<file path="config.mk">
export PLATFORM = asap7
export DESIGN_NAME = can_error_overload_ctrl
export DESIGN_NICKNAME = d
export VERILOG_FILES = /design/src/rtl/can_pkg.sv /design/src/rtl/can_bit_counter.sv /design/src/rtl/can_error_overload_ctrl.sv
export SDC_FILE = /design/constraint.sdc
export NUM_CORES = 1
export LEC_CHECK = 0
export BUFFER_PORTS_ARGS = -buffer_cell BUFx2_ASAP7_75t_R
export CORE_UTILIZATION = 60
export CORNER = TC
export CTS_BUF_LIST = BUFx4_ASAP7_75t_R
export DETAILED_ROUTE_END_ITERATION = 6
export PLACE_DENSITY = 0.85
export SETUP_SLACK_MARGIN = 20.0
export SLEW_MARGIN = 20
export SYNTH_ARGS = -nofsm -noshare
export SYNTH_HDL_FRONTEND = slang
export SYNTH_SLANG_ARGS = --single-unit
export TNS_END_PERCENT = 5
</file>
<file path="constraint.sdc">
# times in ps, capacitances in fF
create_clock -name clock -period 380 [get_ports clock]
set_input_delay 19 -clock clock [delete_from_list [all_inputs] [get_ports clock]]
set_output_delay 19 -clock clock [all_outputs]
set_load 5 [all_outputs]
</file>
<file path="src/rtl/can_pkg.sv">
// can_pkg
//   Shared types and constants for the CAN error/overload frame controller.
//   - can_errovl_state_t : sequencer state encoding
//   - CAN_ERR_*          : lastError codes
//   - CAN_*_LEN          : default bit-length constants (also used by the MAC)
//   - can_err_code()     : priority encoder for the active-low error strobes
package can_pkg;

  typedef enum logic [2:0] {
    ST_IDLE,
    ST_ERR_FLAG,
    ST_ERR_ECHO,
    ST_ERR_DELIM,
    ST_OVL_FLAG,
    ST_OVL_ECHO,
    ST_OVL_DELIM,
    ST_INTERMISSION
  } can_errovl_state_t;

  localparam logic [2:0] CAN_ERR_NONE  = 3'd0;
  localparam logic [2:0] CAN_ERR_BIT   = 3'd1;
  localparam logic [2:0] CAN_ERR_STUFF = 3'd2;
  localparam logic [2:0] CAN_ERR_FORM  = 3'd3;
  localparam logic [2:0] CAN_ERR_CRC   = 3'd4;
  localparam logic [2:0] CAN_ERR_EOF   = 3'd5;

  localparam int unsigned CAN_FLAG_LEN         = 6;
  localparam int unsigned CAN_DELIM_LEN        = 8;
  localparam int unsigned CAN_INTERMISSION_LEN = 3;
  localparam int unsigned CAN_ECHO_MAX         = 7;
  localparam int unsigned CAN_MAX_OVERLOAD     = 2;

  // Highest-priority error wins: bit > stuff > form > crc > eof.
  function automatic logic [2:0] can_err_code(input logic bit_n, input logic stuff_n,
                                              input logic form_n, input logic crc_n,
                                              input logic eof_n);
    if (!bit_n)        return CAN_ERR_BIT;
    else if (!stuff_n) return CAN_ERR_STUFF;
    else if (!form_n)  return CAN_ERR_FORM;
    else if (!crc_n)   return CAN_ERR_CRC;
    else if (!eof_n)   return CAN_ERR_EOF;
    else               return CAN_ERR_NONE;
  endfunction

endpackage

</file>
<file path="src/rtl/can_bit_counter.sv">
// can_bit_counter
//   CNT_W-wide saturating counter, advancing only when en_i is high.
//   Ports:
//     clk_i, rst_ni   : clock, synchronous active-low reset
//     en_i            : bit strobe (samplePoint)
//     clr_i           : clear to 0 (highest priority)
//     load_one_i      : load 1
//     inc_i           : increment, saturating at term_i
//     term_i          : terminal value
//     at_term_o       : count equals term_i
module can_bit_counter #(
  parameter int unsigned CNT_W = 4
) (
  input  logic             clk_i,
  input  logic             rst_ni,
  input  logic             en_i,
  input  logic             clr_i,
  input  logic             load_one_i,
  input  logic             inc_i,
  input  logic [CNT_W-1:0] term_i,
  output logic             at_term_o
);

  logic [CNT_W-1:0] cnt_q;

  always_ff @(posedge clk_i) begin
    if (!rst_ni) begin
      cnt_q <= '0;
    end else if (en_i) begin
      if (clr_i) begin
        cnt_q <= '0;
      end else if (load_one_i) begin
        cnt_q <= CNT_W'(1);
      end else if (inc_i && (cnt_q < term_i)) begin
        cnt_q <= cnt_q + CNT_W'(1);
      end
    end
  end

  assign at_term_o = (cnt_q == term_i);

endmodule

</file>
<file path="src/rtl/can_error_overload_ctrl.sv">
// can_error_overload_ctrl
//   CAN error/overload frame sequencer: error flag (active/passive), flag echo,
//   delimiter, intermission and bounded overload frames. Advances only on
//   samplePoint strobes; all outputs registered.
//   Ports:
//     clock, reset        : clock, synchronous active-low reset
//     samplePoint         : one-cycle strobe per bit time
//     canRX               : sampled bus level (0 = dominant)
//     bitErro..eofErro    : active-low error strobes
//     overloadFlag        : active-low overload request
//     errorPassive        : 1 = passive (recessive) error flag
//     canTX               : bit to drive (0 = dominant)
//     erro                : active-low, 0 in error-frame states
//     interframe          : 1 during intermission
//     overloadActive      : 1 during overload flag/echo/delimiter
//     lastError           : code of most recent error
//     dominantStuck       : one-cycle pulse when echo exceeds ECHO_MAX
module can_error_overload_ctrl
  import can_pkg::*;
#(
  parameter int unsigned FLAG_LEN         = CAN_FLAG_LEN,
  parameter int unsigned DELIM_LEN        = CAN_DELIM_LEN,
  parameter int unsigned INTERMISSION_LEN = CAN_INTERMISSION_LEN,
  parameter int unsigned ECHO_MAX         = CAN_ECHO_MAX,
  parameter int unsigned MAX_OVERLOAD     = CAN_MAX_OVERLOAD,
  parameter int unsigned CNT_W            = 4
) (
  input  logic       clock,
  input  logic       reset,
  input  logic       samplePoint,
  input  logic       canRX,
  input  logic       bitErro,
  input  logic       stuffErro,
  input  logic       formErro,
  input  logic       crcErro,
  input  logic       eofErro,
  input  logic       overloadFlag,
  input  logic       errorPassive,
  output logic       canTX,
  output logic       erro,
  output logic       interframe,
  output logic       overloadActive,
  output logic [2:0] lastError,
  output logic       dominantStuck
);

  // Phase counter terminals are "last bit" values: the phase ends on the
  // sample where the counter already holds LEN-1.
  localparam logic [CNT_W-1:0] FLAG_TERM  = CNT_W'(FLAG_LEN - 1);
  localparam logic [CNT_W-1:0] DELIM_TERM = CNT_W'(DELIM_LEN - 1);
  localparam logic [CNT_W-1:0] INT_TERM   = CNT_W'(INTERMISSION_LEN - 1);
  localparam logic [CNT_W-1:0] ECHO_TERM  = CNT_W'(ECHO_MAX - 1);
  localparam logic [CNT_W-1:0] OVL_TERM   = CNT_W'(MAX_OVERLOAD);

  can_errovl_state_t state_q, state_d;
  logic       canTX_q, canTX_d;
  logic       erro_q, erro_d;
  logic       interframe_q, interframe_d;
  logic       ovlActive_q, ovlActive_d;
  logic [2:0] lastError_q, lastError_d;
  logic       dStuck_q, dStuck_d;

  logic             ph_clr, ph_load_one, ph_inc, ph_at_term;
  logic [CNT_W-1:0] ph_term;
  logic             ov_clr, ov_inc, ov_at_term, ov_below;
  logic             err_any;

  assign err_any  = ~&{bitErro, stuffErro, formErro, crcErro, eofErro};
  assign ov_below = ~ov_at_term;

  always_comb begin
    case (state_q)
      ST_ERR_FLAG, ST_OVL_FLAG:   ph_term = FLAG_TERM;
      ST_ERR_ECHO, ST_OVL_ECHO:   ph_term = ECHO_TERM;
      ST_ERR_DELIM, ST_OVL_DELIM: ph_term = DELIM_TERM;
      ST_INTERMISSION:            ph_term = INT_TERM;
      default:                    ph_term = '0;
    endcase
  end

  can_bit_counter #(.CNT_W(CNT_W)) u_phase_cnt (
    .clk_i      (clock),
    .rst_ni     (reset),
    .en_i       (samplePoint),
    .clr_i      (ph_clr),
    .load_one_i (ph_load_one),
    .inc_i      (ph_inc),
    .term_i     (ph_term),
    .at_term_o  (ph_at_term)
  );

  can_bit_counter #(.CNT_W(CNT_W)) u_ovl_cnt (
    .clk_i      (clock),
    .rst_ni     (reset),
    .en_i       (samplePoint),
    .clr_i      (ov_clr),
    .load_one_i (1'b0),
    .inc_i      (ov_inc),
    .term_i     (OVL_TERM),
    .at_term_o  (ov_at_term)
  );

  always_comb begin
    state_d      = state_q;
    canTX_d      = canTX_q;
    erro_d       = erro_q;
    interframe_d = interframe_q;
    ovlActive_d  = ovlActive_q;
    lastError_d  = lastError_q;
    dStuck_d     = 1'b0;
    ph_clr       = 1'b0;
    ph_load_one  = 1'b0;
    ph_inc       = 1'b0;
    ov_clr       = 1'b0;
    ov_inc       = 1'b0;

    if (samplePoint) begin
      case (state_q)
        ST_IDLE: begin
          if (err_any) begin
            state_d     = ST_ERR_FLAG;
            lastError_d = can_err_code(bitErro, stuffErro, formErro, crcErro, eofErro);
            ph_clr      = 1'b1;
          end else if (!overloadFlag && ov_below) begin
            state_d = ST_OVL_FLAG;
            ov_inc  = 1'b1;
            ph_clr  = 1'b1;
          end
        end
        ST_ERR_FLAG, ST_OVL_FLAG: begin
          if (ph_at_term) begin
            state_d = (state_q == ST_ERR_FLAG) ? ST_ERR_ECHO : ST_OVL_ECHO;
            ph_clr  = 1'b1;
          end else begin
            ph_inc = 1'b1;
          end
        end
        ST_ERR_ECHO, ST_OVL_ECHO: begin
          if (canRX) begin
            // The first recessive bit is also the first delimiter bit.
            state_d     = (state_q == ST_ERR_ECHO) ? ST_ERR_DELIM : ST_OVL_DELIM;
            ph_load_one = 1'b1;
          end else if (ph_at_term) begin
            dStuck_d = 1'b1;
            ph_clr   = 1'b1;
          end else begin
            ph_inc = 1'b1;
          end
        end
        ST_ERR_DELIM, ST_OVL_DELIM: begin
          if (!canRX) begin
            state_d     = ST_ERR_FLAG;
            lastError_d = CAN_ERR_BIT;
            ph_clr      = 1'b1;
          end else if (ph_at_term) begin
            state_d = ST_INTERMISSION;
            ph_clr  = 1'b1;
          end else begin
            ph_inc = 1'b1;
          end
        end
        ST_INTERMISSION: begin
          // Last bit: recessive closes the gap, dominant is taken as SOF.
          if (ph_at_term) begin
            state_d = ST_IDLE;
            ph_clr  = 1'b1;
            ov_clr  = 1'b1;
          end else if (!canRX) begin
            if (ov_below) begin
              state_d = ST_OVL_FLAG;
              ov_inc  = 1'b1;
              ph_clr  = 1'b1;
            end else begin
              state_d = ST_IDLE;
              ph_clr  = 1'b1;
              ov_clr  = 1'b1;
            end
          end else begin
            ph_inc = 1'b1;
          end
        end
        default: begin
          state_d = ST_IDLE;
          ph_clr  = 1'b1;
          ov_clr  = 1'b1;
        end
      endcase

      // Outputs are decoded from the next state so they register together.
      if (state_d == ST_ERR_FLAG) begin
        canTX_d = errorPassive;
      end else if (state_d == ST_OVL_FLAG) begin
        canTX_d = 1'b0;
      end else begin
        canTX_d = 1'b1;
      end
      erro_d       = !(state_d inside {ST_ERR_FLAG, ST_ERR_ECHO, ST_ERR_DELIM});
      interframe_d = (state_d == ST_INTERMISSION);
      ovlActive_d  = (state_d inside {ST_OVL_FLAG, ST_OVL_ECHO, ST_OVL_DELIM});
    end
  end

  always_ff @(posedge clock) begin
    if (!reset) begin
      state_q      <= ST_IDLE;
      canTX_q      <= 1'b1;
      erro_q       <= 1'b1;
      interframe_q <= 1'b0;
      ovlActive_q  <= 1'b0;
      lastError_q  <= CAN_ERR_NONE;
      dStuck_q     <= 1'b0;
    end else begin
      state_q      <= state_d;
      canTX_q      <= canTX_d;
      erro_q       <= erro_d;
      interframe_q <= interframe_d;
      ovlActive_q  <= ovlActive_d;
      lastError_q  <= lastError_d;
      dStuck_q     <= dStuck_d;
    end
  end

  assign canTX          = canTX_q;
  assign erro           = erro_q;
  assign interframe     = interframe_q;
  assign overloadActive = ovlActive_q;
  assign lastError      = lastError_q;
  assign dominantStuck  = dStuck_q;

endmodule

</file>
<file path="asap7_excerpts/config.mk">
# Excerpt of asap7/config.mk
# The design's config.mk overrides what is set with ?=.
export DONT_USE_CELLS          = *x1p*_ASAP7* *xp*_ASAP7*
export DONT_USE_CELLS          += SDF* ICG*
export IO_PLACER_H             ?= M4
export IO_PLACER_V             ?= M5
export MIN_ROUTING_LAYER       ?= M2
export MIN_CLK_ROUTING_LAYER   ?= M4
export MAX_ROUTING_LAYER       ?= M7
</file>
<file path="asap7_excerpts/tech.lef">
# Excerpt of asap7/lef/asap7_tech_1x_201209.lef
LAYER M1
  TYPE ROUTING ;
  DIRECTION VERTICAL ;
  PITCH 0.036 ;
  WIDTH 0.018 ;
END M1
LAYER M2
  TYPE ROUTING ;
  DIRECTION HORIZONTAL ;
  WIDTH 0.018 ;
  PITCH 0.045 0.036 ;
END M2
LAYER M3
  TYPE ROUTING ;
  DIRECTION VERTICAL ;
  PITCH 0.036 ;
  WIDTH 0.018 ;
END M3
LAYER M4
  TYPE ROUTING ;
  DIRECTION HORIZONTAL ;
  PITCH 0.048 ;
  WIDTH 0.024 ;
END M4
LAYER M5
  TYPE ROUTING ;
  DIRECTION VERTICAL ;
  PITCH 0.048 ;
  WIDTH 0.024 ;
END M5
LAYER M6
  TYPE ROUTING ;
  DIRECTION HORIZONTAL ;
  PITCH 0.064 ;
  WIDTH 0.032 ;
END M6
LAYER M7
  TYPE ROUTING ;
  DIRECTION VERTICAL ;
  PITCH 0.064 ;
  WIDTH 0.032 ;
  TYPE ROUTING ;
  DIRECTION VERTICAL ;
END M7
# Excerpt of asap7/lef/asap7sc7p5t_28_R_1x_220121a.lef
SITE asap7sc7p5t
  CLASS CORE ;
  SIZE 0.054 BY 0.270 ;
END asap7sc7p5t
</file>
<file path="asap7_excerpts/setRC.tcl">
# Excerpt of asap7/setRC.tcl
# Resistance in kohm and capacitance in fF, per um of wire. Final timing uses extracted values instead.
set_layer_rc -layer M2 -resistance 4.62311E-02 -capacitance 1.84542E-01
set_layer_rc -layer M3 -resistance 3.63251E-02 -capacitance 1.53955E-01
set_layer_rc -layer M4 -resistance 2.03083E-02 -capacitance 1.89434E-01
set_layer_rc -layer M5 -resistance 1.93005E-02 -capacitance 1.71593E-01
set_layer_rc -layer M6 -resistance 1.18619E-02 -capacitance 1.76146E-01
set_layer_rc -layer M7 -resistance 1.25311E-02 -capacitance 1.47030E-01
set_wire_rc -signal -resistance 3.23151E-02 -capacitance 1.73323E-01
set_wire_rc -clock -resistance 5.13971E-02 -capacitance 1.44549E-01
</file>
<file path="asap7_excerpts/cells.lib">
/* An excerpt, not the whole library; the values are those that the flow read. It holds, for a
   selection of cell families, the type with the most instances after synthesis of the first run. It
   also covers part of the worst setup path after synthesis of the first run. Delay tables are given
   for some arcs of that path. The other tables are samples, cut to their first index points. Units
   and nominal conditions, the same in each file, are given once. Other cells, attributes and tables
   are omitted. */
/* asap7/lib/NLDM/asap7sc7p5t_INVBUF_RVT_TT_nldm_220122.lib.gz */
library (asap7sc7p5t_INVBUF_RVT_TT_nldm_211120) {
  delay_model : table_lookup;
  capacitive_load_unit (1,ff);
  leakage_power_unit : "1pW";
  time_unit : "1ps";
  voltage_unit : "1V";
  input_threshold_pct_fall : 50;
  input_threshold_pct_rise : 50;
  nom_temperature : 25;
  nom_voltage : 0.7;
  output_threshold_pct_fall : 50;
  output_threshold_pct_rise : 50;
  slew_lower_threshold_pct_fall : 10;
  slew_lower_threshold_pct_rise : 10;
  slew_upper_threshold_pct_fall : 90;
  slew_upper_threshold_pct_rise : 90;
  operating_conditions (PVT_0P7V_25C) {
    process : 1;
    temperature : 25;
    voltage : 0.7;
  }
  lu_table_template (delay_template_7x7_x1) {
    variable_1 : input_net_transition;
    variable_2 : total_output_net_capacitance;
  }
  cell (BUFx6f_ASAP7_75t_R) {
    area : 0.1458;
    pin (Y) {
      direction : output;
      function : "A";
      timing () {
        related_pin : "A";
        timing_sense : positive_unate;
        timing_type : combinational;
        cell_fall (delay_template_7x7_x1) {
          index_1 ("5, 10, 20, 40, 80, 160, 320");
          index_2 ("2.88, 5.76, 11.52, 23.04, 46.08, 92.16, 184.32");
          values ( \
            "15.8558, 18.1043, 21.8641, 28.5753, 41.4033, 66.7055, 117.228", \
            "17.6858, 19.9362, 23.7036, 30.4251, 43.2495, 68.5685, 119.083", \
            "21.2604, 23.4789, 27.2467, 33.9522, 46.7578, 72.028, 122.543", \
            "27.2737, 29.6023, 33.501, 40.2615, 53.0502, 78.4474, 128.971", \
            "35.5785, 38.1133, 42.1747, 49.1103, 61.9839, 87.2891, 137.748", \
            "46.8189, 49.6562, 54.0969, 61.3466, 74.2953, 99.6163, 150.213", \
            "62.2754, 65.5446, 70.569, 78.3292, 91.6669, 116.761, 167" \
          );
        }
      }
    }
    pin (A) {
      direction : input;
      capacitance : 1.20287;
      rise_capacitance : 1.20169;
      fall_capacitance : 1.20287;
    }
  }
  cell (INVx1_ASAP7_75t_R) {
    area : 0.04374;
    leakage_power () {
      value : 51.1588;
    }
    pin (Y) {
      direction : output;
      function : "!A";
    }
    pin (A) {
      direction : input;
      capacitance : 0.619928;
      rise_capacitance : 0.619928;
      fall_capacitance : 0.619647;
    }
  }
}
/* asap7/lib/NLDM/asap7sc7p5t_OA_RVT_TT_nldm_211120.lib.gz */
library (asap7sc7p5t_OA_RVT_TT_nldm_211120) {
  lu_table_template (delay_template_7x7_x1) {
    variable_1 : input_net_transition;
    variable_2 : total_output_net_capacitance;
  }
  cell (OA211x2_ASAP7_75t_R) {
    area : 0.11664;
    pin (Y) {
      direction : output;
      function : "(A1 * B * C) + (A2 * B * C)";
      timing () {
        related_pin : "A1";
        timing_sense : positive_unate;
        timing_type : combinational;
        cell_fall (delay_template_7x7_x1) {
          index_1 ("5, 10, 20, 40, 80, 160, 320");
          index_2 ("1.44, 2.88, 5.76, 11.52, 23.04, 46.08, 92.16");
          values ( \
            "31.6938, 35.6554, 42.0302, 52.7124, 72.2372, 110.007, 185.073", \
            "32.9037, 36.8356, 43.1907, 53.9317, 73.4667, 111.25, 186.32", \
            "35.2463, 39.199, 45.577, 56.3209, 75.8527, 113.639, 188.727", \
            "40.2139, 44.1153, 50.442, 61.1515, 80.6132, 118.37, 193.433", \
            "48.3965, 52.5205, 59.0482, 69.9597, 89.5937, 127.371, 202.461", \
            "60.8467, 65.2466, 72.212, 83.4145, 103.251, 141.152, 216.111", \
            "79.1542, 84.0003, 91.4312, 103.116, 123.28, 161.336, 236.476" \
          );
        }
      }
    }
    pin (A1) {
      direction : input;
      capacitance : 0.488092;
      rise_capacitance : 0.483123;
      fall_capacitance : 0.488092;
    }
    pin (A2) {
      direction : input;
      capacitance : 0.516908;
      rise_capacitance : 0.516651;
      fall_capacitance : 0.516908;
    }
    pin (B) {
      direction : input;
      capacitance : 0.393812;
      rise_capacitance : 0.393812;
      fall_capacitance : 0.387549;
    }
    pin (C) {
      direction : input;
      capacitance : 0.404454;
      rise_capacitance : 0.404454;
      fall_capacitance : 0.395856;
    }
  }
  cell (OA21x2_ASAP7_75t_R) {
    area : 0.10206;
    leakage_power () {
      value : 177.822;
    }
    pin (Y) {
      direction : output;
      function : "(A1 * B) + (A2 * B)";
    }
    pin (A1) {
      direction : input;
      capacitance : 0.554684;
      rise_capacitance : 0.547145;
      fall_capacitance : 0.554684;
    }
    pin (A2) {
      direction : input;
      capacitance : 0.584891;
      rise_capacitance : 0.583924;
      fall_capacitance : 0.584891;
    }
    pin (B) {
      direction : input;
      capacitance : 0.572654;
      rise_capacitance : 0.572654;
      fall_capacitance : 0.565111;
    }
  }
}
/* asap7/lib/NLDM/asap7sc7p5t_SEQ_RVT_TT_nldm_220123.lib */
library (asap7sc7p5t_SEQ_RVT_TT_nldm_220123) {
  lu_table_template (delay_template_7x7) {
    variable_1 : input_net_transition;
    variable_2 : total_output_net_capacitance;
  }
  power_lut_template (passive_power_template_7x1) {
    variable_1 : input_transition_time;
  }
  cell (DFFHQNx1_ASAP7_75t_R) {
    area : 0.2916;
    leakage_power () {
      value : 229.737;
    }
    pin (QN) {
      direction : output;
      function : "IQN";
      timing () {
        related_pin : "CLK";
        timing_sense : non_unate;
        timing_type : rising_edge;
        cell_fall (delay_template_7x7) {
          index_1 ("5, 10, 20, 40, 80, 160, 320");
          index_2 ("0.72, 1.44, 2.88, 5.76, 11.52, 23.04, 46.08");
          values ( \
            "45.3965, 50.6291, 58.9449, 71.3712, 92.0028, 130.155, 205.035", \
            "47.1353, 52.3665, 60.6831, 73.1098, 93.7363, 131.906, 206.78", \
            "50.4067, 55.6394, 63.9543, 76.3841, 97.0178, 135.181, 210.049", \
            "56.0443, 61.2689, 69.5821, 82.014, 102.663, 140.816, 215.688", \
            "63.7522, 69.0054, 77.3232, 89.7627, 110.403, 148.556, 223.446", \
            "74.2208, 79.4393, 87.7537, 100.194, 120.85, 159.017, 233.905", \
            "88.24, 93.4425, 101.744, 114.199, 134.848, 173.039, 247.907" \
          );
        }
      }
    }
    pin (CLK) {
      direction : input;
      capacitance : 0.474736;
      rise_capacitance : 0.474467;
      fall_capacitance : 0.474736;
      internal_power () {
        when : "(!D * !QN)";
        fall_power (passive_power_template_7x1) {
          index_1 ("5, 10, 20");
          values ( \
            "0.573837, 0.570405, 0.564506" \
          );
        }
      }
    }
    pin (D) {
      direction : input;
      capacitance : 0.558822;
      rise_capacitance : 0.558822;
      fall_capacitance : 0.555706;
    }
    ff (IQN,IQNN) {
      clocked_on : "CLK";
      next_state : "!D";
    }
  }
}
/* asap7/lib/NLDM/asap7sc7p5t_SIMPLE_RVT_TT_nldm_211120.lib.gz */
library (asap7sc7p5t_SIMPLE_RVT_TT_nldm_211120) {
  cell (NAND2x1_ASAP7_75t_R) {
    area : 0.08748;
    leakage_power () {
      value : 91.2355;
    }
    pin (Y) {
      direction : output;
      function : "(!A) + (!B)";
    }
    pin (A) {
      direction : input;
      capacitance : 0.990183;
      rise_capacitance : 0.990183;
      fall_capacitance : 0.953971;
    }
    pin (B) {
      direction : input;
      capacitance : 0.990331;
      rise_capacitance : 0.988843;
      fall_capacitance : 0.990331;
    }
  }
  cell (NOR2x1_ASAP7_75t_R) {
    area : 0.08748;
    leakage_power () {
      value : 82.0628;
    }
    pin (Y) {
      direction : output;
      function : "(!A * !B)";
    }
    pin (A) {
      direction : input;
      capacitance : 1.00136;
      rise_capacitance : 0.963743;
      fall_capacitance : 1.00136;
    }
    pin (B) {
      direction : input;
      capacitance : 1.01718;
      rise_capacitance : 1.01718;
      fall_capacitance : 1.01471;
    }
  }
}
</file>
# The excerpt's cells in the synthesized netlist of the first run
# synth_cell_usage
cell	count	total_area_um2
INVx1	26	1.137
DFFHQNx1	19	5.540
NOR2x1	14	1.225
OA21x2	13	1.327
NAND2x1	12	1.050
OA211x2	11	1.283
BUFx6f	3	0.437
other types (24)	87	9.754
all cells	185	21.753

# Worst setup path after synthesis of the first run, arc by arc
# No wires, ideal clock.
# synth_launch
path_type	reg-to-reg
launch_clk_at_ps	0.0
# synth_arcs
cell	arc	edges	input_slew_ps	load_fF	arc_delay_ps
DFFHQNx1	CLK -> QN	rise -> fall	0.0	1.20	47.2
BUFx6f	A -> Y	fall -> fall	22.9	5.89	24.5
XNOR2x1	A -> Y	fall -> fall	11.7	0.55	19.4
OR3x1	C -> Y	fall -> fall	10.8	0.39	27.6
OA211x2	B -> Y	fall -> fall	10.3	1.69	37.6
BUFx6f	A -> Y	fall -> fall	16.5	7.67	23.5
OA211x2	A1 -> Y	fall -> fall	13.5	0.57	31.3
OR4x1	D -> Y	fall -> fall	12.6	3.58	51.5
NAND2x1	B -> Y	fall -> rise	33.2	0.89	17.3
AO211x2	A1 -> Y	rise -> rise	18.3	0.56	28.7
# synth_capture
t_arrival_ps	308.5
required_time_ps	360.8
path_slack_ps	52.3

==> results of run 1 <==
==> worst max-delay path by stage <==
stage | slack (ps) | cells past startpoint | start | end
2_1_floorplan | 52 | 9 | state_q[2] | canTX
3_3_place_gp | 29 | 7 | state_q[1] | overloadActive
6_report | 26 | 7 | state_q[2] | overloadActive
5_1_grt | 20 | 7 | state_q[2] | overloadActive
3_5_place_dp | 23 | 7 | state_q[2] | overloadActive
4_1_cts | 24 | 7 | state_q[2] | overloadActive
==> registers in the layout (all words and copies together) (netlist names) <==
name and cells:
u_ovl_cnt.cnt_q 4, u_phase_cnt.cnt_q 4, lastError 3, state_q 3
canTX 1, dominantStuck 1, erro 1, interframe 1
overloadActive 1
==> layout make-up <==
cell class	count	area, sq um	share of cell area, %
Sequential cell	19	5.58	22.7
Clock buffer	4	0.408	1.66
Tap cell	44	1.28	5.22
Multi-Input combinational cell	127	14.0	57.0
Timing Repair Buffer	27	2.16	8.78
Inverter	26	1.14	4.63
==> cell families after synthesis <==
| family | Yosys count |
|---|---|
| and+or+nand+nor | 69 |
| AOI/OAI and AO/OA | 53 |
| buffers and inverters | 39 |
| DFF | 19 |
| xor gates and xnor gates | 5 |
==> cell usage after synthesis (5+ instances only) <==
| cell type | instances | area share [%] |
|---|---|---|
| AND2x2 | 6 | 2.4 |
| AND3x1 | 5 | 2.0 |
| AND5x1 | 5 | 2.7 |
| AO21x1 | 9 | 3.6 |
| BUFx2 | 8 | 2.7 |
| DFFHQNx1 | 19 | 25 |
| INVx1 | 26 | 5.2 |
| NAND2x1 | 12 | 4.8 |
| NOR2x1 | 14 | 5.6 |
| OA211x2 | 11 | 5.9 |
| OA21x2 | 13 | 6.1 |
| OAI21x1 | 5 | 2.7 |
| OR3x1 | 8 | 3.2 |
| OR4x1 | 7 | 3.3 |
==> critical path, delay by kind of cell, from the launching register on <==
kind,cells,cell delay (ps)
and+or+nand+nor,3,114
xor gates and xnor gates,1,52
AOI/OAI and AO/OA,3,93
DFF,1,80
==> metal layers <==
layer | global-route usage [%] | share of wire (%)
M2 | 16.7 | 36
M3 | 17.7 | 52
M4 | 1.76 | 9.6
M5 | 1.85 | 1.2
M6 | 0 | 0
M7 | 0 | 0
==> through the flow <==
| stage | utilization [%] | hold slack, ps | setup WS (ps) | area, sq um | instances |
|---|---|---|---|---|---|
| after floorplan | - | 28.6 | 52.3 | 21.8 | 185 |
| after global placement | 66.3 | 56.9 | 28.6 | 23.6 | 239 |
| after detailed placement | 66.3 | 57.7 | 23.4 | 23.6 | 239 |
| after CTS | 67.4 | 5.44 | 24.2 | 24.0 | 243 |
| after global routing | 69.0 | 5.71 | 19.9 | 24.6 | 247 |
| final | 69.0 | 4.24 | 26.5 | 24.6 | 247 |
==> power by group through the flow <==
stage	Clock (mW)	Sequential (mW)	Combinational [mW]
after CTS	0.0376	0.0651	0.0571
after global placement	0	0.0675	0.0561
after floorplan	0	0.0658	0.0531
final	0.0378	0.0656	0.0613
after detailed placement	0	0.0676	0.0570
after global routing	0.0391	0.0658	0.0634
==> what timing repair did <==
| action | 4_1_cts | 5_1_grt |
|---|---|---|
| setup endpoints to repair | 0 | 3 |
| setup buffers | 0 | 4 |
| gates resized for setup | 0 | 4 |
==> results.md, run 1 <==
- The analysis attributes to cell leakage a power of about 21 nW.
- The switching power as a share of total power is 33.5%.
- The fmax is ~2800 MHz.
- At the later pin of the worst-skew pair, clock insertion delay measures 52 ps.
- The largest voltage drop on the vdd net is 0.00208 V.
- The library cell appearing most often on the critical path is OA21x2.
- The clock-pin transition on the worst setup and hold timing paths is 23 ps.
- Detailed placement finished with a half-perimeter wire length of 318 um.
- The worst setup skew after layout is 2.89 ps.
- Once detail routing completed, the nets flagged for antenna violations numbered 0.
- The final number of max-transition violations is 0.
- The library cell used most frequently in the layout, excluding fill and tap cells, is INVx1.
- Buffers inserted during clock tree synthesis total 3.
- The final total power is about 160 uW.
- The final-report hold violation count is 0.
- For this design, the CTS-stage hold fixing added 0 buffers.
- After synthesis, the largest family of logic cells by area is simple AND/OR/NAND/NOR gates.
- Setup violations remaining at the end of the flow were counted as 0.
- The number of global-route vias before repair is between 1,500 and 2,000.
- The number of iterations in the first detailed-routing pass is 2.
- The arithmetic-cell share of the synthesized area counting full adders, half adders and majority gates is 0%.
- The synthesized netlist devotes 3.75% of its cell area to XOR and XNOR gates.
- During placement, the flow inserted port buffers numbering 18.
- The switching power is approximately 55 uW.
- The share of synthesized cell area in and, or, nand and nor gates is 30.7%.
- The worst pin sits at a relative slew slack of 76.3%.
- After layout, the worst path uses between 90 and 100% of the clock period.
- The run finished with clean final reports.
- The source of the worst register-to-register timing path is state_q[2].
- After global routing the overflow that remains totals 0.
- The routed design uses 218 um of M3 wire.
- The CTS root buffer is BUFx4.
- The cell count of the worst hold path is 2.
- The worst setup path is captured at a flop.
- The antenna diode count is 0.
- The worst stage delay on the critical path is 80 ps.
- After detailed routing, the number of vias per cell comes to 6.94.
- For this block, the via count after detailed routing is 1,713.
- For this run, the number of Yosys warnings is 1.
- The worst setup path is launched from a flop.
- The total number of placement rows is 22.
- Sequential cells burn 39.8% of the power.
- The top cell types in the final layout, fill and taps aside, are 26 x INVx1, 18 x BUFx2, 16 x DFFHQNx1.
- At the pin with the least slew margin, the transition time is 75.8 ps.
- The starting density of the core is 61.1%.
- The final net count is 215.
- The die footprint is 64.3 sq um.
- The critical path in this run is classified as flop to flop.
- The power density of the placed cells is 6700 nW/um^2.
- The count of filler cells inserted in the layout is between 150 and 200.
- Setup total negative slack on the finished layout was measured at 0 ps.
- The worst register-to-register path ends at overloadActive.
- In this run, synthesis produced a sequential element count of 19.
- The internal power of the cells totals around 110 uW.
- The level count of the clock H-tree is 1.
- The gate count of the mapped netlist is 185.
- Of all nets on the critical path, the largest fanout is 9.
- The first-pass GRT wire length is slightly below 700 um.
- The routed wire length is 417 um.
- The path depth of the worst reg2reg path is 7.
- The cell area after synthesis is about 22 sq um.
- The clock tree from TritonCTS is done.
- After detailed routing, the average wire length per cell comes to 1.69 um.
- The proportion of register bits with asynchronous set or reset after synthesis is 0%.
- For the finished layout, the period the worst path requires is 354 ps.
- After synthesis, flip-flops and latches occupy 25.5% of the total area.
- The pin count of the biggest net entering global routing is 19.
- The register-to-register setup slack is 26 ps.
- During I/O placement, the number of pins put on the boundary was 19.
- The number of different library cells in the post-synthesis netlist is 31.
- The type of the worst min-delay path is primary input to flop.
- Combinational logic is responsible for about 37% of the overall power.
- Averaged over all synthesized cells, the footprint is 0.118 sq um.
- STA puts the critical path data required time at 421 ps.
- The origin of the worst min-delay path is reset.
- The routability congestion estimate from global placement is 0.489.
- The length of routed M4 wiring is 40 um.
- After detailed routing, the number of remaining DRC violations is 0.
- The cell with the biggest individual delay on the critical path is DFFHQNx2.
- Counting along the longest clock path gives a buffer depth of 2.
- The share of the synthesized area in compound gates (AO/OA/AOI/OAI) is 29.4%.
- The chip height is 8.02 um.
- The data arrival time of the worst path is 394 ps.
- When the netlist entered floorplanning its net count stood at 196.
- The region available for standard cell placement spans around 36 sq um.
- For hold timing, the worst endpoint is state_q[1].
- The fraction of power consumed by the clock network is 22.9%.
- The critical path goes through XNOR2x2, OA21x2, NAND2x1, OA211x2, OR4x1, AND5x1, OA21x2.
- The post-route netlist has 38.9% of its cells at a drive strength greater than 1.
- From left edge to right edge, the die measures 8.02 um.
- Setup repair after global routing could not meet its margin everywhere.
- The global routing usage summed across all routing layers is approximately 8%.
- The initial DRC count is 37.
- Max-cap violations in this run came to 0.
- The wire length on M2 is 152 um.
- The synthesis-to-finish area growth is 13.0%.
- The number of clock sinks is 19.
- The most frequently used flop master after synthesis is DFFHQNx1.
No activity file was read; power rests on OpenSTA's default activity.
==> inputs of run 2 (changes only) <==
- CORE_UTILIZATION: 60 -> 54
- PLACE_DENSITY: 0.85 -> 0.81
- clock period: 380 -> 300 ps (I/O delays scaled with it)
==> results.md, run 2 (same netlist as run 1, synthesis figures left out) <==
- The data arrival time of the worst path is 372 ps (-22 ps).
- The cell count of the worst hold path is 2 (unchanged).
- The number of top-level pins is 19 (unchanged).
- The type of origin of the critical path is a flop.
- The x dimension of the die is 8.35 um (+4.1%).
- The initial DRC count is 64 (+73%).
- The total number of vias came to 1,869 (+9.1%).
- The level count of the clock H-tree was 1 (unchanged).
- The die footprint is 69.7 sq um (+8.3%).
- The switching power as a share of total power is 32.9% (-0.53 points).
- Walking the worst path, the cells encountered are BUFx6f, XNOR2x1, OR3x1, OA211x2, BUFx3, NOR3x1, OR4x1, AND5x1, OA21x2.
- The sum of negative setup slack came to -227 ps (-227 ps).
- The standard cell area after detailed placement is 26.3 sq um (+12%).
- The length of routed M4 wiring is 47 um (+18%).
- The routability congestion estimate from global placement is 0.501 (+2.4%).
- The kind of capture point of the worst setup path is a flop.
- The cell area after layout is 27.9 sq um (+13%).
- In the final layout, the registers with the most flip-flops are u_ovl_cnt.cnt_q x4, u_phase_cnt.cnt_q x4.
- The clock tree from TritonCTS is done.
- The switching power came to 77.0 uW (+40%).
- The clock-pin transition on the worst setup and hold timing paths is 23 ps (about the same).
- The routed wirelength normalized by instance count is 1.76 um (+4.0%).
- The run finished, with violations left.
- The via density per instance was 6.70 (-3.4%).
- The first-pass GRT wire length is 770 um (+14%).
- The total number of placement rows came to 23 (+4.5%).
- The critical path is of the flop to flop type.
- The path depth of the worst reg2reg path is 9 (+2).
- Setup repair after global routing could not meet its margin everywhere.
- The number of global-route vias before repair is 1,745 (+13%).
- Leaving out fill and tap cells, the most frequent cell in the layout is BUFx3.
- The wire length on M3 is 267 um (+22%).
- The part of the cycle the worst path needs is 110% (+17 points).
- The CTS root buffer is BUFx4.
- In this run the worst hold path is classified as primary input to flop.
- The total overflow reported by the global router is 0 (unchanged).
- The total of endpoints with negative setup slack in the final report was 14 (+14).
- The clock latency on the worst-skew pair was 53 ps (about the same).
- The antenna diode count came to 0 (unchanged).
- The utilization of the core after routing came to 71.1% (+2.0 points).
- The deepest clock path buffer count is 2 (unchanged).
- The leakage power summed over all cells was 26.6 nW (+26%).
- The core box area is 39.2 sq um (+10%).
- The largest voltage drop on the vdd net came to 0.00317 V (+53%).
- The antenna violation net count after detailed routing is 0 (unchanged).
- The wire length on M2 came to 153 um (+0.66%).
- The final net count is 245 (+14%).
- Leaving out fill and tap cells, the most frequent cells in the layout are 31 x BUFx3, 26 x INVx1, 19 x DFFHQNx1.
- The tightest hold margin is -0.700 ps (-4.93 ps).
- The count of filler cells inserted in the layout is 176 (-0.56%).
- The sum of net half-perimeters after detailed placement is 357 um (+12%).
- The minimum clock period came to 329 ps (-24.2 ps).
- The synthesis-to-finish area growth is 28.2%.
- The global routing usage summed across all routing layers was 8.76% (+0.84 points).
- The reported max-cap violation count came to 0 (unchanged).
- The internal power is 157 uW (+43%).
- The required time at the endpoint of the critical path is 343 ps (-78 ps).
- The worst stage delay on the critical path came to 56 ps (-25 ps).
- The worst setup skew after layout is 2.88 ps (-0.0117 ps).
- The number of clock sinks came to 19 (unchanged).
- The fraction of final layout cells with drive strength greater than 1 is 48.1% (+9.2 points).
- The measured slew at the worst slew-check pin is 50.5 ps (-25.3 ps).
- The pin count of the biggest net entering global routing came to 18 (-1).
- The number of buffers created by CTS came to 3 (unchanged).
- The fmax is 3040 MHz (+7.4%).
- The starting density of the core came to 55.4% (-5.7 points).
- The logic gate share of total power is 45.0% (+7.8 points).
- The DRC violation count after routing came to 0 (unchanged).
- The worst-path maximum fanout is 7 (-2).
- The final-report hold violation count was 2 (+2).
- The routed wire length is 490 um (+18%).
- The count of buffers from port buffering came to 18 (unchanged).
- The power density of the placed cells is 8380 nW/um^2 (+25%).
- The chip height is 8.35 um (+4.1%).
- For this design, the slowest cell found on the critical path is DFFHQNx1.
- The number of iterations in the first detailed-routing pass came to 2 (unchanged).
- The relative contribution of sequential cells to total power is 34.4% (-5.4 points).
- The checks that failed: hold timing, setup timing.
- The number of hold buffers added after CTS is 0 (unchanged).
- The worst path setup slack after routing is -29.3 ps (-55.8 ps).
- The relative slew slack is 84.2% (+7.9 points).
- The fraction of power consumed by the clock network is 20.6% (-2.3 points).
- The final number of max-transition violations is 0 (unchanged).
## run 2: changes by cell type in the layout (fill, tap and decap cells not counted), sizes merged
cell  change
BUF      +30
## run 2: worst paths after layout
kind / from / end / slack (ps)
setup / recovery: state_q[2] / overloadActive / -29
hold / removal: reset / lastError[1] / -0.7
setup reg to reg: state_q[2] / overloadActive / -29
hold reg to reg: u_ovl_cnt.cnt_q[2] / u_ovl_cnt.cnt_q[2] / 59
## run 2: repair_timing
item	CTS	global route
hold endpoints to repair	0	0
setup endpoints to repair	15	17
pin swaps	11	11
setup buffers	3	3
gates resized for setup	4	9
## run 2: power groups by stage
stage	combinational [mW]	sequential, mW	clock, mW
2_1_floorplan	0.0673	0.0833	0
3_3_place_gp	0.0923	0.0841	0
3_5_place_dp	0.0935	0.0841	0
4_1_cts	0.0982	0.0809	0.0480
5_1_grt	0.108	0.0805	0.0507
6_report	0.105	0.0804	0.0482
## run 2: worst max-delay path: cells and delay by family (launching register included)
kind	cells	cell delay, ps
simple gates	4	122
compound gates	2	68
flops	1	56
buf+inv	2	51
xor+xnor	1	21
## run 2: metal layers
layer / up-vias / track usage [%] / part of all wire, %
M7: - / 0 / 0
M6: 0 / 0 / 0
M5: 0 / 2.92 / 4.5
M4: 19 / 1.51 / 9.6
M3: 126 / 19.9 / 54
M2: 985 / 17.8 / 31
M1: 739 / - / -
## run 2: per-stage QoR
| stage | std cells | power, mW | setup slack (ps) |
|---|---|---|---|
| after floorplan | 185 | 0.151 | -27.1 |
| after detailed placement | 269 | 0.178 | -33.0 |
| after CTS | 276 | 0.227 | -26.8 |
| after global routing | 279 | 0.239 | -33.6 |
| final | 279 | 0.234 | -29.3 |
| after global placement | 269 | 0.176 | -27.3 |
## run 2: area by class of cell
cell class	count	area, sq um	area share, %
multi-input cells	127	14.3	51.3
flip-flops and latches	19	5.54	19.9
repair buffers	57	5.16	18.5
well taps	46	1.34	4.81
inverters	26	1.14	4.08
clock buffers	4	0.408	1.46
==> inputs of run 3 (changes only) <==
- SETUP_SLACK_MARGIN: 20.0 -> 30.0
==> results.md, run 3 (same netlist as run 1, synthesis figures left out) <==
- The total of endpoints with negative setup slack in the final report is 14 (unchanged).
- The final net count is 245 (unchanged).
- The cell total after placement is 269 (unchanged).
- The number of hold buffers added after CTS was 0 (unchanged).
- The fraction of power consumed by the clock network is 20.6% (about the same).
- The number of global-route vias before repair was 1,740 (-0.29%).
- The relative contribution of sequential cells to total power is 34.3% (about the same).
- The reported max-cap violation count came to 0 (unchanged).
- The die footprint is 69.7 sq um (unchanged).
- The number of clock sinks is 19 (unchanged).
- The deepest clock path buffer count is 2 (unchanged).
- The kind of capture point of the worst setup path is a flop.
- The pin count of the biggest net entering global routing is 18 (unchanged).
- The sum of negative setup slack is -231 ps (-4.31 ps).
- The sum of net half-perimeters after detailed placement was 357 um (unchanged).
- The first-pass GRT wire length is 767 um (-0.39%).
- The length of routed M4 wiring is 50 um (+6.4%).
- The routed wirelength normalized by instance count came to 1.75 um (-0.20%).
- The final-report hold violation count was 0 (-2).
- The min-delay analysis places its worst path in the category primary input to flop.
- The final number of max-transition violations is 0 (unchanged).
- The synthesis-to-finish area growth is 28.4%.
- The antenna diode count is 0 (unchanged).
- The total overflow reported by the global router is 0 (unchanged).
- The wire length on M3 is 267 um (unchanged).
- TritonCTS built the clock tree.
- The final standard cell count with taps included and fillers excluded is 279 (unchanged).
- The measured slew at the worst slew-check pin is 51.4 ps (+0.923 ps).
- The type of origin of the critical path is a flop.
- The switching power as a share of total power is 32.9% (about the same).
- The largest voltage drop on the vdd net is 0.00317 V (+0.10%).
- The leading cell type in the layout, fill and taps excluded is BUFx3.
- The core box area is 39.2 sq um (unchanged).
- The data arrival time of the worst path is 373 ps (about the same).
- The run finished, with violations left.
- The fmax is 3030 MHz (-0.17%).
- The number of top-level pins was 19 (unchanged).
- The x dimension of the die is 8.35 um (unchanged).
- The DRC violation count after routing is 0 (unchanged).
- The global routing usage summed across all routing layers is 8.74% (-0.021 points).
- The detailed router used layers up to and including M5.
- The logic gate share of total power is 45.1% (about the same).
- The antenna violation net count after detailed routing is 0 (unchanged).
- The initial DRC count is 70 (+9.4%).
- The chip height came to 8.35 um (unchanged).
- The root buffer cell chosen for the clock tree is BUFx4.
- The worst setup skew after layout is 2.66 ps (-0.222 ps).
- The internal power is 157 uW (+0.29%).
- Leaving out fill and tap cells, the most frequent cells in the layout are 30 x BUFx3, 26 x INVx1, 19 x DFFHQNx1.
- The total number of placement rows came to 23 (unchanged).
- The relative slew slack is 83.9% (-0.29 points).
- The number of buffers created by CTS is 3 (unchanged).
- The worst path setup slack after routing is -29.8 ps (-0.561 ps).
- The total number of vias is 1,897 (+1.5%).
- The clock latency on the worst-skew pair is 52 ps (about the same).
- The worst-path maximum fanout is 7 (unchanged).
- Setup repair after global routing could not meet its margin everywhere.
- The clock-pin transition on the worst setup and hold timing paths is 23 ps (about the same).
- The level count of the clock H-tree is 1 (unchanged).
- The leakage power summed over all cells came to 26.8 nW (+0.44%).
- The wire length on M2 is 149 um (-2.6%).
- The count of filler cells inserted in the layout is 175 (-0.57%).
- The minimum clock period was 330 ps (+0.561 ps).
- The power density of the placed cells is 8380 nW/um^2 (about the same).
- The number of iterations in the first detailed-routing pass came to 2 (unchanged).
- The count of buffers from port buffering is 18 (unchanged).
- The starting density of the core was 55.4% (unchanged).
- The largest registers in the layout are u_ovl_cnt.cnt_q x4, u_phase_cnt.cnt_q x4.
- The via density per instance is 6.80 (+1.5%).
- The part of the cycle the worst path needs is 110% (+0.19 points).
- The checks that failed: setup timing.
- The routability congestion estimate from global placement is 0.501 (unchanged).
- The required time at the endpoint of the critical path is 343 ps (about the same).
- The path type of the worst setup path is flop to flop.
- The fraction of final layout cells with drive strength greater than 1 is 48.1% (unchanged).
- The routed wire length is 489 um (-0.20%).
- The switching power is 77.1 uW (+0.16%).
[run 3: cell types whose count changed in the layout (fill, tap and decap cells not counted)]
cell    before  now
BUFx6f       7    8
BUFx3       31   30
[run 3: cell type report]
cell class	count	area, sq um	area share (%)
well taps	46	1.34	4.80
flip-flops and latches	19	5.54	19.8
multi-input cells	127	14.3	51.1
inverters	26	1.14	4.07
clock buffers	4	0.408	1.46
repair buffers	57	5.22	18.7
[run 3: worst paths after layout]
kind	slack, ps	endpoint	from	cells past startpoint
worst min register to register	59	u_ovl_cnt.cnt_q[2]	u_ovl_cnt.cnt_q[2]	1
worst max-delay path	-30	overloadActive	state_q[2]	9
worst min-delay path	0.8	lastError[1]	reset	2
worst max register to register	-30	overloadActive	state_q[2]	9
[run 3: per-stage QoR]
step	total power [mW]	hold WS [ps]	setup slack, ps	utilization [%]	area, sq um
CTS	0.227	0.756	-26.8	69.3	27.2
floorplan	0.151	24.6	-27.1	-	21.8
detailed placement	0.178	58.5	-33.0	67.1	26.3
global route	0.240	0.398	-33.6	71.2	27.9
global placement	0.176	56.8	-27.3	67.1	26.3
finish	0.234	0.799	-29.8	71.2	27.9
[run 3: worst max-delay path: stages, from the launching register on]
cell and delay, ps:
DFFHQNx1 56, BUFx6f 25, XNOR2x1 21, OR3x1 28, OA211x2 45, BUFx3 26
NOR3x1 14, OR4x1 34, AND5x1 46, OA21x2 23
[run 3: power groups by stage]
| stage | Combinational, mW | Clock, mW | Sequential (mW) |
|---|---|---|---|
| global route | 0.108 | 0.0507 | 0.0805 |
| CTS | 0.0984 | 0.0480 | 0.0809 |
| floorplan | 0.0673 | 0 | 0.0833 |
| global placement | 0.0923 | 0 | 0.0841 |
| finish | 0.106 | 0.0482 | 0.0804 |
| detailed placement | 0.0935 | 0 | 0.0841 |
[run 3: per-layer routing]
layer | up-vias | GRT usage (%)
M1 | 739 | -
M2 | 983 | 17.7
M3 | 154 | 19.9
M4 | 21 | 1.51
M5 | 0 | 2.92
M6 | 0 | 0
M7 | - | 0
[run 3: what timing repair did]
action	CTS	global route
setup buffers	3	3
hold endpoints to repair	0	0
endpoints found under the setup margin	18	19
pin swaps	16	10
gates resized for setup	5	9
